File: src/rtl/hazard_ctrl.sv
`default_nettype none
// ============================================================================
// Module      : hazard_ctrl
// Description : Hazard and forwarding controller for a 5-stage MIPS pipeline.
//               Keeps its own shadow of EX/MEM/WB and drives stall, flush and
//               EX/ID forward selects.
//               Optional stall/flush counters are enabled by HAZARD_PERF_EN.
// Revision    : 1.0 - initial release
// ============================================================================
module hazard_ctrl #(
    parameter int REG_AW = 5,
    parameter int CNT_W  = 32
) (
    input  logic              clk,
    input  logic              reset,
    input  logic [REG_AW-1:0] id_rs,
    input  logic [REG_AW-1:0] id_rt,
    input  logic              id_use_rs,
    input  logic              id_use_rt,
    input  logic [REG_AW-1:0] id_rd,
    input  logic              id_reg_write,
    input  logic              id_mem_read,
    input  logic              id_branch,
    input  logic              branch_taken,
    input  logic              jump,
    output logic              pc_write,
    output logic              if_id_write,
    output logic              nop_mux,
    output logic              if_flush,
    output logic [1:0]        fwd_ex_a,
    output logic [1:0]        fwd_ex_b,
    output logic [1:0]        fwd_id_a,
    output logic [1:0]        fwd_id_b,
    output logic [CNT_W-1:0]  stall_cnt,
    output logic [CNT_W-1:0]  flush_cnt
);

    localparam logic [1:0]        c_FWD_REG  = 2'b00;
    localparam logic [1:0]        c_FWD_MEM  = 2'b10;
    localparam logic [1:0]        c_FWD_WB   = 2'b01;
    localparam logic [REG_AW-1:0] c_ZERO_REG = '0;

    typedef struct packed {
        logic              we;
        logic              ld;
        logic [REG_AW-1:0] rd;
        logic [REG_AW-1:0] rs;
        logic [REG_AW-1:0] rt;
    } shadow_t;

    localparam shadow_t c_BUBBLE = '0;

    shadow_t r_ex;
    shadow_t r_mem;
    shadow_t r_wb;
    shadow_t w_id_entry;

    logic w_ex_hit;
    logic w_mem_hit;
    logic w_load_use;
    logic w_br_alu;
    logic w_br_load;
    logic w_stall;
    logic w_flush;
    logic w_unused_ok;

    // Register 0 is hard-wired, so a rd=0 producer can never be a dependency.
    function automatic logic f_match(
        input logic              used,
        input shadow_t           stg,
        input logic [REG_AW-1:0] src
    );
        return used && stg.we && (stg.rd != c_ZERO_REG) && (stg.rd == src);
    endfunction

    function automatic logic [1:0] f_fwd(
        input logic              used,
        input logic [REG_AW-1:0] src,
        input shadow_t           mem,
        input shadow_t           wb
    );
        if (f_match(used, mem, src) && !mem.ld) begin
            return c_FWD_MEM;
        end else if (f_match(used, wb, src)) begin
            return c_FWD_WB;
        end
        return c_FWD_REG;
    endfunction

    assign w_id_entry = {id_reg_write, id_mem_read, id_rd, id_rs, id_rt};

    assign w_ex_hit   = f_match(id_use_rs, r_ex, id_rs)  | f_match(id_use_rt, r_ex, id_rt);
    assign w_mem_hit  = f_match(id_use_rs, r_mem, id_rs) | f_match(id_use_rt, r_mem, id_rt);

    assign w_load_use = r_ex.ld & w_ex_hit;
    assign w_br_alu   = id_branch & ~r_ex.ld & w_ex_hit;
    assign w_br_load  = id_branch & r_mem.ld & w_mem_hit;
    assign w_stall    = w_load_use | w_br_alu | w_br_load;

    // A stalled branch is not yet resolved, so its flush waits for the retry.
    assign w_flush    = (branch_taken | jump) & ~w_stall;

    assign pc_write    = ~w_stall;
    assign if_id_write = ~w_stall;
    assign nop_mux     = w_stall;
    assign if_flush    = w_flush;

    // The EX instruction's own use flags are not tracked; a spurious select on an unused operand is harmless.
    assign fwd_ex_a = f_fwd(1'b1, r_ex.rs, r_mem, r_wb);
    assign fwd_ex_b = f_fwd(1'b1, r_ex.rt, r_mem, r_wb);
    assign fwd_id_a = f_fwd(id_use_rs, id_rs, r_mem, r_wb);
    assign fwd_id_b = f_fwd(id_use_rt, id_rt, r_mem, r_wb);

    always_ff @(posedge clk) begin
        if (reset) begin
            r_ex  <= c_BUBBLE;
            r_mem <= c_BUBBLE;
            r_wb  <= c_BUBBLE;
        end else begin
            r_wb  <= r_mem;
            r_mem <= r_ex;
            r_ex  <= w_stall ? c_BUBBLE : w_id_entry;
        end
    end

    // Source fields of the later stages are carried only to mirror the pipeline.
    assign w_unused_ok = ^{r_mem.rs, r_mem.rt, r_wb.ld, r_wb.rs, r_wb.rt};

`ifdef HAZARD_PERF_EN
    localparam logic [CNT_W-1:0] c_CNT_ONE = {{(CNT_W-1){1'b0}}, 1'b1};
    localparam logic [CNT_W-1:0] c_CNT_MAX = '1;

    logic [CNT_W-1:0] r_stall_cnt;
    logic [CNT_W-1:0] r_flush_cnt;

    always_ff @(posedge clk) begin
        if (reset) begin
            r_stall_cnt <= '0;
            r_flush_cnt <= '0;
        end else begin
            if (w_stall && (r_stall_cnt != c_CNT_MAX)) begin
                r_stall_cnt <= r_stall_cnt + c_CNT_ONE;
            end
            if (w_flush && (r_flush_cnt != c_CNT_MAX)) begin
                r_flush_cnt <= r_flush_cnt + c_CNT_ONE;
            end
        end
    end

    assign stall_cnt = r_stall_cnt;
    assign flush_cnt = r_flush_cnt;
`else
    assign stall_cnt = '0;
    assign flush_cnt = '0;
`endif

endmodule

`default_nettype wire

File: config.mk
export PLATFORM = asap7
export DESIGN_NAME = hazard_ctrl
export DESIGN_NICKNAME = d
export VERILOG_FILES = /design/src/rtl/hazard_ctrl.sv
export SDC_FILE = /design/constraint.sdc
export NUM_CORES = 1
export LEC_CHECK = 0
export BUFFER_PORTS_ARGS = -buffer_cell BUFx4_ASAP7_75t_R
export CAP_MARGIN = 25
export CORE_MARGIN = 2.5
export CORE_UTILIZATION = 30
export CORNER = BC
export DETAILED_ROUTE_END_ITERATION = 12
export GPL_ROUTABILITY_DRIVEN = 0
export RECOVER_POWER = 50
export SLEW_MARGIN = 20
export SYNTH_ARGS = -nofsm -noshare
export SYNTH_HDL_FRONTEND = slang
export SYNTH_SLANG_ARGS = --single-unit
File: constraint.sdc
# times in ps, capacitances in fF
create_clock -name clk -period 495 [get_ports clk]
set_input_delay 99 -clock clk [delete_from_list [all_inputs] [get_ports clk]]
set_output_delay 99 -clock clk [all_outputs]
set_load 2 [all_outputs]
Word level (Yosys, flattened, before mapping)
Index checks and enable logic that the tools add are counted.
- reduce and logical (&&, ||, !) cells: 33
- bitwise gates (word level): 13
- equal/unequal tests: 10
- mux-type cells: 20
- operator list (operator ; number):
    $eq A5 B5 Y1 ; 10
    $logic_and A1 B1 Y1 ; 28
    $mux W2 ; 12
    $reduce_bool A5 Y1 ; 3
    $mux W1 ; 8
    $and A1 B1 Y1 ; 6
    $or A1 B1 Y1 ; 5
    $not A1 Y1 ; 2
    $reduce_or A2 Y1 ; 1
    $logic_not A1 Y1 ; 1
- input port bits: 24
- output and inout bits: 76
- register bits: 30
- word-level logic and storage cells: 86

Logic depth before layout (Yosys ltp)
Gate-level depths: netlist (run 1).
- depth in word-level cells: 9
- gate-level depth with buffers: 7
- mapped depth without buffers: 4

Worst setup path after synthesis (run 1)
Ideal clock, no wire load.
- path kind: in2out
- start point: input id_rt[4]
- end point: output pc_write
- arrival: 225.3 ps
- required time: 396.0 ps
- path slack: 170.7 ps
- stages: 7
- buffers on the path: 3
- path through: BUFx3 -> XOR2x1 -> AND4x1 -> AO22x1 -> BUFx3 -> AOI22x1 -> BUFx2
- word-level cells in the longest chain between the ends: 7
- elaborated cells between the ends (all ways): 12
- those cells by class: 2 x eq/ne; 8 x bitwise; 2 x reduce/logical
- ends and longest elaborated chain (element ; RTL line ; source):
    start, declared ; 17 ; input logic [REG_AW-1:0] id_rt,
    $eq A5 B5 Y1 ; 73 ; return used && stg.we && (stg.rd != c_ZERO_REG) && (stg.rd == src);
    $logic_and A1 B1 Y1 ; 73 ;
    $or A1 B1 Y1 ; 92 ; assign w_ex_hit = f_match(id_use_rs, r_ex, id_rs) | f_match(id_use_rt, r_ex, id_rt);
    $and A1 B1 Y1 (on tied branches) ; 95, 96 ;
    $or A1 B1 Y1 ; 98 ; assign w_stall = w_load_use | w_br_alu | w_br_load;
    $or A1 B1 Y1 (*) ; 98 ;
    $not A1 Y1 (*) ; n/a ;
    end, declared ; 26 ; output logic pc_write,
Every way passes the cells marked *; elsewhere a longest branch is shown, timed or not.

Worst setup path after layout (run 1)
- start point: register r_mem[14] (netlist bit)
- end point: output if_flush
- word-level cells in the longest chain between the ends: 8
- elaborated cells between the ends (all ways): 12
- those cells by class: 2 x eq/ne; 5 x bitwise; 5 x reduce/logical
- ends and longest elaborated chain (element ; RTL line ; source):
    start, declared ; 54 ; shadow_t r_mem;
    start signal, assigned ; 117 ; r_mem <= c_BUBBLE;
    start signal, assigned ; 121 ; r_mem <= r_ex;
    $reduce_bool A5 Y1 ; 73 ;
    $logic_and A1 B1 Y1 (2 in a row) ; 73 ;
    $or A1 B1 Y1 (*) ; 93 ; assign w_mem_hit = f_match(id_use_rs, r_mem, id_rs) | f_match(id_use_rt, r_mem, id_rt);
    $and A1 B1 Y1 (*) ; 97 ; assign w_br_load = id_branch & r_mem.ld & w_mem_hit;
    $or A1 B1 Y1 (*) ; 98 ;
    $not A1 Y1 (*) ; 101 ; assign w_flush = (branch_taken | jump) & ~w_stall;
    $and A1 B1 Y1 (*) ; 101 ;
    end, declared ; 29 ; output logic if_flush,
Marks and branches as above.

==> out/results.ini, run 1 <==
[outcome]
status=finished, final reports clean

[synth]
synth-seq-cells=30
ys.flop_type=DFFHQNx1
yosysWarnings=1
synth_area_leaders=DFFHQNx1 25%, BUFx2 15%, AOI221x1 11%
avgSynthCellArea_um2=0.1336
synth_area_um2=34.34
yosysTopAreaCell=DFFHQNx1
synth_top_area_frac=0.2548
netlist_top_cells_count=70 x BUFx2, 30 x DFFHQNx1, 20 x NAND2x1, 19 x XNOR2x2, 19 x XOR2x2
yosysMostFrequentCell=BUFx2
synth_cells=257
async_reset_ff_frac=0
synth_sequential_area_ratio=0.2548
ys_types=29

[routing]
drc=0
wl_m2_um=300
via_per_inst=5.652
wire_per_inst_um=2.331
dr_total_vias=2029
dr.pass1.iters=2
wl_um=837
first_iter_violations=33
routed-wl-m4_um=146
wl_m3_um=323
ant_nets=0

[floorplanning]
start_util=0.3146
core-area_um2=109.1
dieArea_um2=246.4
pin_count=100
die_y_um=15.70
dieWidth_um=15.70
rows=38

[worst_setup_path]
worstSetupPathType=reg2out
cp-endpoint=if_flush
crit_start=r_mem[14]
cp_top_family=simple AND/OR/NAND/NOR gates
cpMaxStageDelayCell=AND3x1
r2r_cells=4
required_ps=396
crit_chain=AND5x1 -> NOR2x1 -> AND3x1 -> AOI221x1 -> BUFx4
worst_r2r_endpoint=r_ex[4]
path_max_fanout=20
path_buf_inv=1
cp-end-kind=output port
startpoint_type=register
path_depth=5
critical_path.max_stage_delay_ps=76
rr_startpoint=r_mem[14]
arrival_ps=289
r2r_slack_ps=260

[clocking]
ctsHoldBuffers=0
htree_levels=2
cts_buffers=5
cts_setup_buffers=0
cts_root_buffer=BUFx4
path_clk_slew_ps=15
cts_sinks=30
ctsLongestPathBuffers=2
clock_latency_ps=40
cts_resized=0
cts_tree=built

[sta]
period_needed_ps=387.6
skew_ps=2.168
relSlewSlack=0.5608
setup_violations=0
rsz0062_at_grt=false
finalCritPeriodShare=0.7830
fin_tns_setup_ps=0
tightest_slew_ps=140.5
final_hold_viol_count=0
slew_viol_final=0
fmax_mhz=2580

[global_routing]
grt-ovfl-total=0
grt.total_usage=0.04088
grt_pass1_wl_um=1240
grt_max_degree=21
grt_pass1_vias=2057

[job]
cap_viol_max_count=0

[power]
vdd_drop_max_uv=1365
powerDensity_nw_per_um2=6287
p_sw_frac=0.2805
p_leak_nw=21.25
power_frac_clock=0.322
seqPwrFrac=0.431
comb_power_share=0.247
internal_power_mw=0.1691
switchingPower_mw=0.06592

[cells_and_area]
area_growth_pct=8.874
nets=306
instances_no_fill=359
drive_gt1_frac=0.3251
diodes=0

[placement]
portBuffers=35
hpwl_um=712.3
dp_cells=351

[hold_path]
worstHoldPathType=reg2reg

## cell type report
cell class | instances | area, um^2
fill | 535 | 71.76
multi-input combinational | 139 | 18.63
sequential | 30 | 8.748
timing repair buffer | 37 | 3.820
tie | 64 | 2.799
tap | 76 | 2.216
clock buffer | 8 | 0.9331
inverter | 5 | 0.2333
## state kept, by name, summed over array words and instances, names as in the netlist
register and flops:
r_ex 17, r_mem 7, r_wb 6
## power groups by stage
stage               logic (mW)  clock network, mW  registers, mW
detailed placement      0.0573                  0          0.104
global route            0.0614             0.0787          0.102
CTS                     0.0574             0.0763          0.101
floorplan               0.0591                  0          0.101
finish                  0.0581             0.0757          0.101
global placement        0.0557                  0          0.104
## how the worst min path moves through the flow
stage	cells past startpoint	startpoint	to	slack, ps
4_1_cts	1	r_ex[16]	r_mem[16]	37
6_report	1	r_ex[16]	r_mem[16]	37
5_1_grt	1	r_ex[15]	r_mem[15]	38
3_3_place_gp	1	r_ex[16]	r_mem[16]	37
2_1_floorplan	1	r_ex[16]	r_mem[16]	36
3_5_place_dp	1	r_ex[16]	r_mem[16]	37
## worst reg2reg max path, delay by kind of cell (launching register included)
| kind | cells | stage delay [ps] |
|---|---|---|
| and+or+nand+nor | 3 | 127 |
| DFF | 1 | 62 |
| AOI/OAI and AO/OA | 1 | 38 |
## placed cells by master (no fill, tap or decap), types with 4 or more instances in the layout
master    Yosys  layout
TIELOx1       1      64
BUFx4         0      39
DFFHQNx1     30      30
NAND2x1      20      20
XNOR2x2      19      19
XOR2x2       19      19
AOI221x1     18      18
NOR2x1       16      16
XOR2x1        9       9
AND4x1        6       6
AND2x2        5       5
AND5x1        5       5
OR4x1         4       4
AOI21x1       4       4
INVx1         4       4
## cell families after synthesis
family          after synthesis  synth area share
other cells                   1          0.001274
xor+xnor                     47            0.2234
flops                        30            0.2548
buf+inv                      87            0.2013
simple gates                 62            0.1673
compound gates               30            0.1520
## per-layer routing
| layer | share of wire | up-vias | GRT usage |
|---|---|---|---|
| M1 | - | 773 | - |
| M3 | 0.39 | 172 | 0.06680 |
| M7 | 0 | - | 0 |
| M4 | 0.17 | 52 | 0.03517 |
| M6 | 0 | 0 | 0 |
| M2 | 0.36 | 1032 | 0.08119 |
| M5 | 0.080 | 0 | 0.02040 |
## metrics by stage
stage	hold slack, ps	utilization	instance area, um^2	total power, mW	setup slack (ps)
after detailed placement	36.71	0.3344	36.49	0.1614	124.2
after floorplan	35.82	-	37.09	0.1605	170.7
final	36.67	0.3425	37.38	0.2350	107.4
after global placement	36.80	0.3325	36.29	0.1598	123.8
after CTS	36.99	0.3429	37.43	0.2350	108.4
after global routing	38.36	0.3425	37.38	0.2417	95.86
Power figures use the tool's default switching activity.
==> inputs of run 2 (changes only) <==
- ABC_AREA: not set -> 1
- clock period: 495 -> 390 ps (I/O delays scaled with it)
==> out/results.ini, run 2 <==
[global_routing]
grt_pass1_wl_um=1101  ; -11%
grt-ovfl-total=0  ; unchanged
grt_pass1_vias=1984  ; -3.5%
grt.total_usage=0.03670  ; -0.004179
grt_max_degree=18  ; -14%

[sta]
fmax_mhz=3260
setup_violations=0  ; unchanged
tightest_slew_ps=221.7  ; +81.13 ps
rsz0062_at_grt=false
skew_ps=2.798  ; +0.6300 ps
relSlewSlack=0.3073  ; -0.2535
period_needed_ps=306.7
final_hold_viol_count=0  ; unchanged
fin_tns_setup_ps=0  ; unchanged
finalCritPeriodShare=0.7865
slew_viol_final=0  ; unchanged

[cells_and_area]
fillCellCount=551  ; +3.0%
reg_top3=r_ex (17), r_mem (7), r_wb (6)
area_growth_pct=9.304
largest_reg_flops=17  ; unchanged
final_common_cell=TIELOx1
regMostFlops=r_ex
drive_gt1_frac=0.3065  ; -0.01864
nets=333  ; +8.8%
most-common-layout-cells=64 x TIELOx1, 37 x NOR2x1, 34 x BUFx4
diodes=0  ; unchanged

[floorplanning]
core-area_um2=108.0  ; -1.0%
start_util=0.3104  ; -0.004197
pin_count=100  ; unchanged
die_y_um=15.57  ; -0.80%
dieWidth_um=15.57  ; -0.80%
rows=38  ; unchanged
dieArea_um2=242.5  ; -1.6%

[synth]
synth_compound_area_frac=0.04739  ; -0.1046
yosys.area_share.adder=0  ; unchanged
yosysWarnings=1  ; unchanged
synth_xor_area_frac=0.1839  ; -0.03944
synth-seq-cells=30  ; unchanged
ys.flop_type=DFFHQNx1
yosysTopAreaCell=DFFHQNx1
synth_top_area_frac=0.2609  ; +0.006092
synth_comb_area_leader=simple AND/OR/NAND/NOR gates
synth_area_um2=33.53  ; -2.3%
synth_area_leaders=DFFHQNx1 26%, BUFx2 15%, NOR2x1 9.7%
synth_cells=280  ; +8.9%
netlist_top_cells_count=67 x BUFx2, 37 x NOR2x1, 30 x DFFHQNx1, 26 x INVx1, 21 x NAND2x1
avgSynthCellArea_um2=0.1198  ; -10%
yosys.area_share.simple=0.2887  ; +0.1214
yosysMostFrequentCell=BUFx2
async_reset_ff_frac=0  ; unchanged
ys_types=29  ; unchanged
synth_sequential_area_ratio=0.2609  ; +0.006092

[power]
seqPwrFrac=0.448  ; +0.017
vdd_drop_max_uv=2809  ; +110%
power_mw=0.2858  ; +22%
power_frac_clock=0.293  ; -0.029
powerDensity_nw_per_um2=7798  ; +24%
internal_power_mw=0.1994  ; +18%
switchingPower_mw=0.08641  ; +31%
comb_power_share=0.259  ; +0.012
p_sw_frac=0.3023  ; +0.02184
p_leak_nw=21.19  ; -0.30%

[hold_path]
holdPathStages=1  ; unchanged
hold_start=r_mem[16]
worstHoldPathType=reg2reg
hold-path-endpoint=r_wb[16]

[worst_setup_path]
required_ps=312  ; -84 ps
worstSetupPathType=reg2out
rr_startpoint=r_mem[14]
r2r_cells=6  ; +2
worst_r2r_endpoint=r_ex[2]
path_max_fanout=6  ; -70%
startpoint_type=register
r2r_slack_ps=124  ; -136 ps
arrival_ps=229  ; -60 ps
cp-end-kind=output port

[routing]
wl_m3_um=306  ; -5.3%
routed-wl-m4_um=117  ; -20%
maxUsedRoutingLayer=M5
dr.pass1.iters=2  ; unchanged
wl_m2_um=243  ; -19%
drc=0  ; unchanged
wire_per_inst_um=1.943  ; -17%
dr_total_vias=1855  ; -8.6%
first_iter_violations=11  ; -67%
via_per_inst=4.806  ; -15%
ant_nets=0  ; unchanged
wl_um=750  ; -10%

[clocking]
cts_buffers=5  ; unchanged
clock_latency_ps=37  ; -4 ps
cts_root_buffer=BUFx2
htree_levels=2  ; unchanged
ctsLongestPathBuffers=2  ; unchanged
ctsHoldBuffers=0  ; unchanged
cts_tree=built
cts_sinks=30  ; unchanged
cts_resized=0  ; unchanged
path_clk_slew_ps=22  ; +7 ps
cts_setup_buffers=0  ; unchanged

[placement]
hpwl_um=672.7  ; -5.6%
portBuffers=35  ; unchanged

[job]
cap_viol_max_count=0  ; unchanged

[outcome]
status=finished, final reports clean

## run 2: cell count changes in the layout (fill, tap and decap cells not counted), sizes merged, moves of 5 or more
cell,delta
XOR2,-12
AOI221,-18
NOR2,+31
NOR3,+5
INV,+23
## run 2: area by class of cell
class,count,area [um^2],area share
clock buffer,8,0.7873,0.02148
inverter,28,1.254,0.03421
multi-input combinational,145,17.31,0.4722
sequential,30,8.748,0.2387
tap,76,2.216,0.06046
tie,64,2.799,0.07637
timing repair buffer,35,3.543,0.09666
## run 2: cell families (layout without fill, tap and decap cells)
kind of cell / after synthesis / in the layout
AOI/OAI and AO/OA: 14 / 14
buffers and inverters: 104 / 71
DFF: 30 / 30
and+or+nand+nor: 93 / 93
xor gates and xnor gates: 38 / 38
other: 1 / 64
## run 2: per-layer routing
metal  vias up  track usage
M7           -            0
M6           0            0
M5           0      0.02400
M4          60      0.03402
M3         121      0.06428
M2         903      0.06094
M1         771            -
## run 2: worst max-delay path by stage
stage                     startpoint          end  cells past startpoint
final                      r_mem[14]     pc_write                      8
after global routing       r_mem[14]  if_id_write                      8
after CTS                  r_mem[14]     pc_write                      8
after detailed placement    id_rs[0]     pc_write                     10
after global placement      id_rs[0]  if_id_write                     10
after floorplan             id_rs[0]     pc_write                      9
## run 2: critical path, stage by stage (launching register included)
cell	delay, ps
DFFHQNx1	65
XNOR2x1	26
NOR2x1	13
NAND2x1	11
NOR3x1	13
OAI21x1	18
NAND2x1	14
INVx1	11
BUFx4	20
## run 2: power groups by stage
stage / Combinational [mW] / Sequential (mW) / Clock (mW)
floorplan: 0.0775 / 0.128 / 0
global placement: 0.0722 / 0.132 / 0
detailed placement: 0.0726 / 0.132 / 0
CTS: 0.0727 / 0.128 / 0.0844
global route: 0.0780 / 0.129 / 0.0882
finish: 0.0739 / 0.128 / 0.0838
## run 2: stage by stage
step / hold WS [ps] / worst slack, ps / area (um^2) / util / instances
global route: 38.56 / 72.62 / 36.65 / 0.3393 / 386
floorplan: 35.98 / 115.1 / 36.29 / - / 343
detailed placement: 37.31 / 89.56 / 36.03 / 0.3335 / 378
finish: 36.93 / 83.25 / 36.65 / 0.3393 / 386
CTS: 37.50 / 76.77 / 36.81 / 0.3408 / 386
global placement: 37.26 / 91.68 / 36.03 / 0.3335 / 378
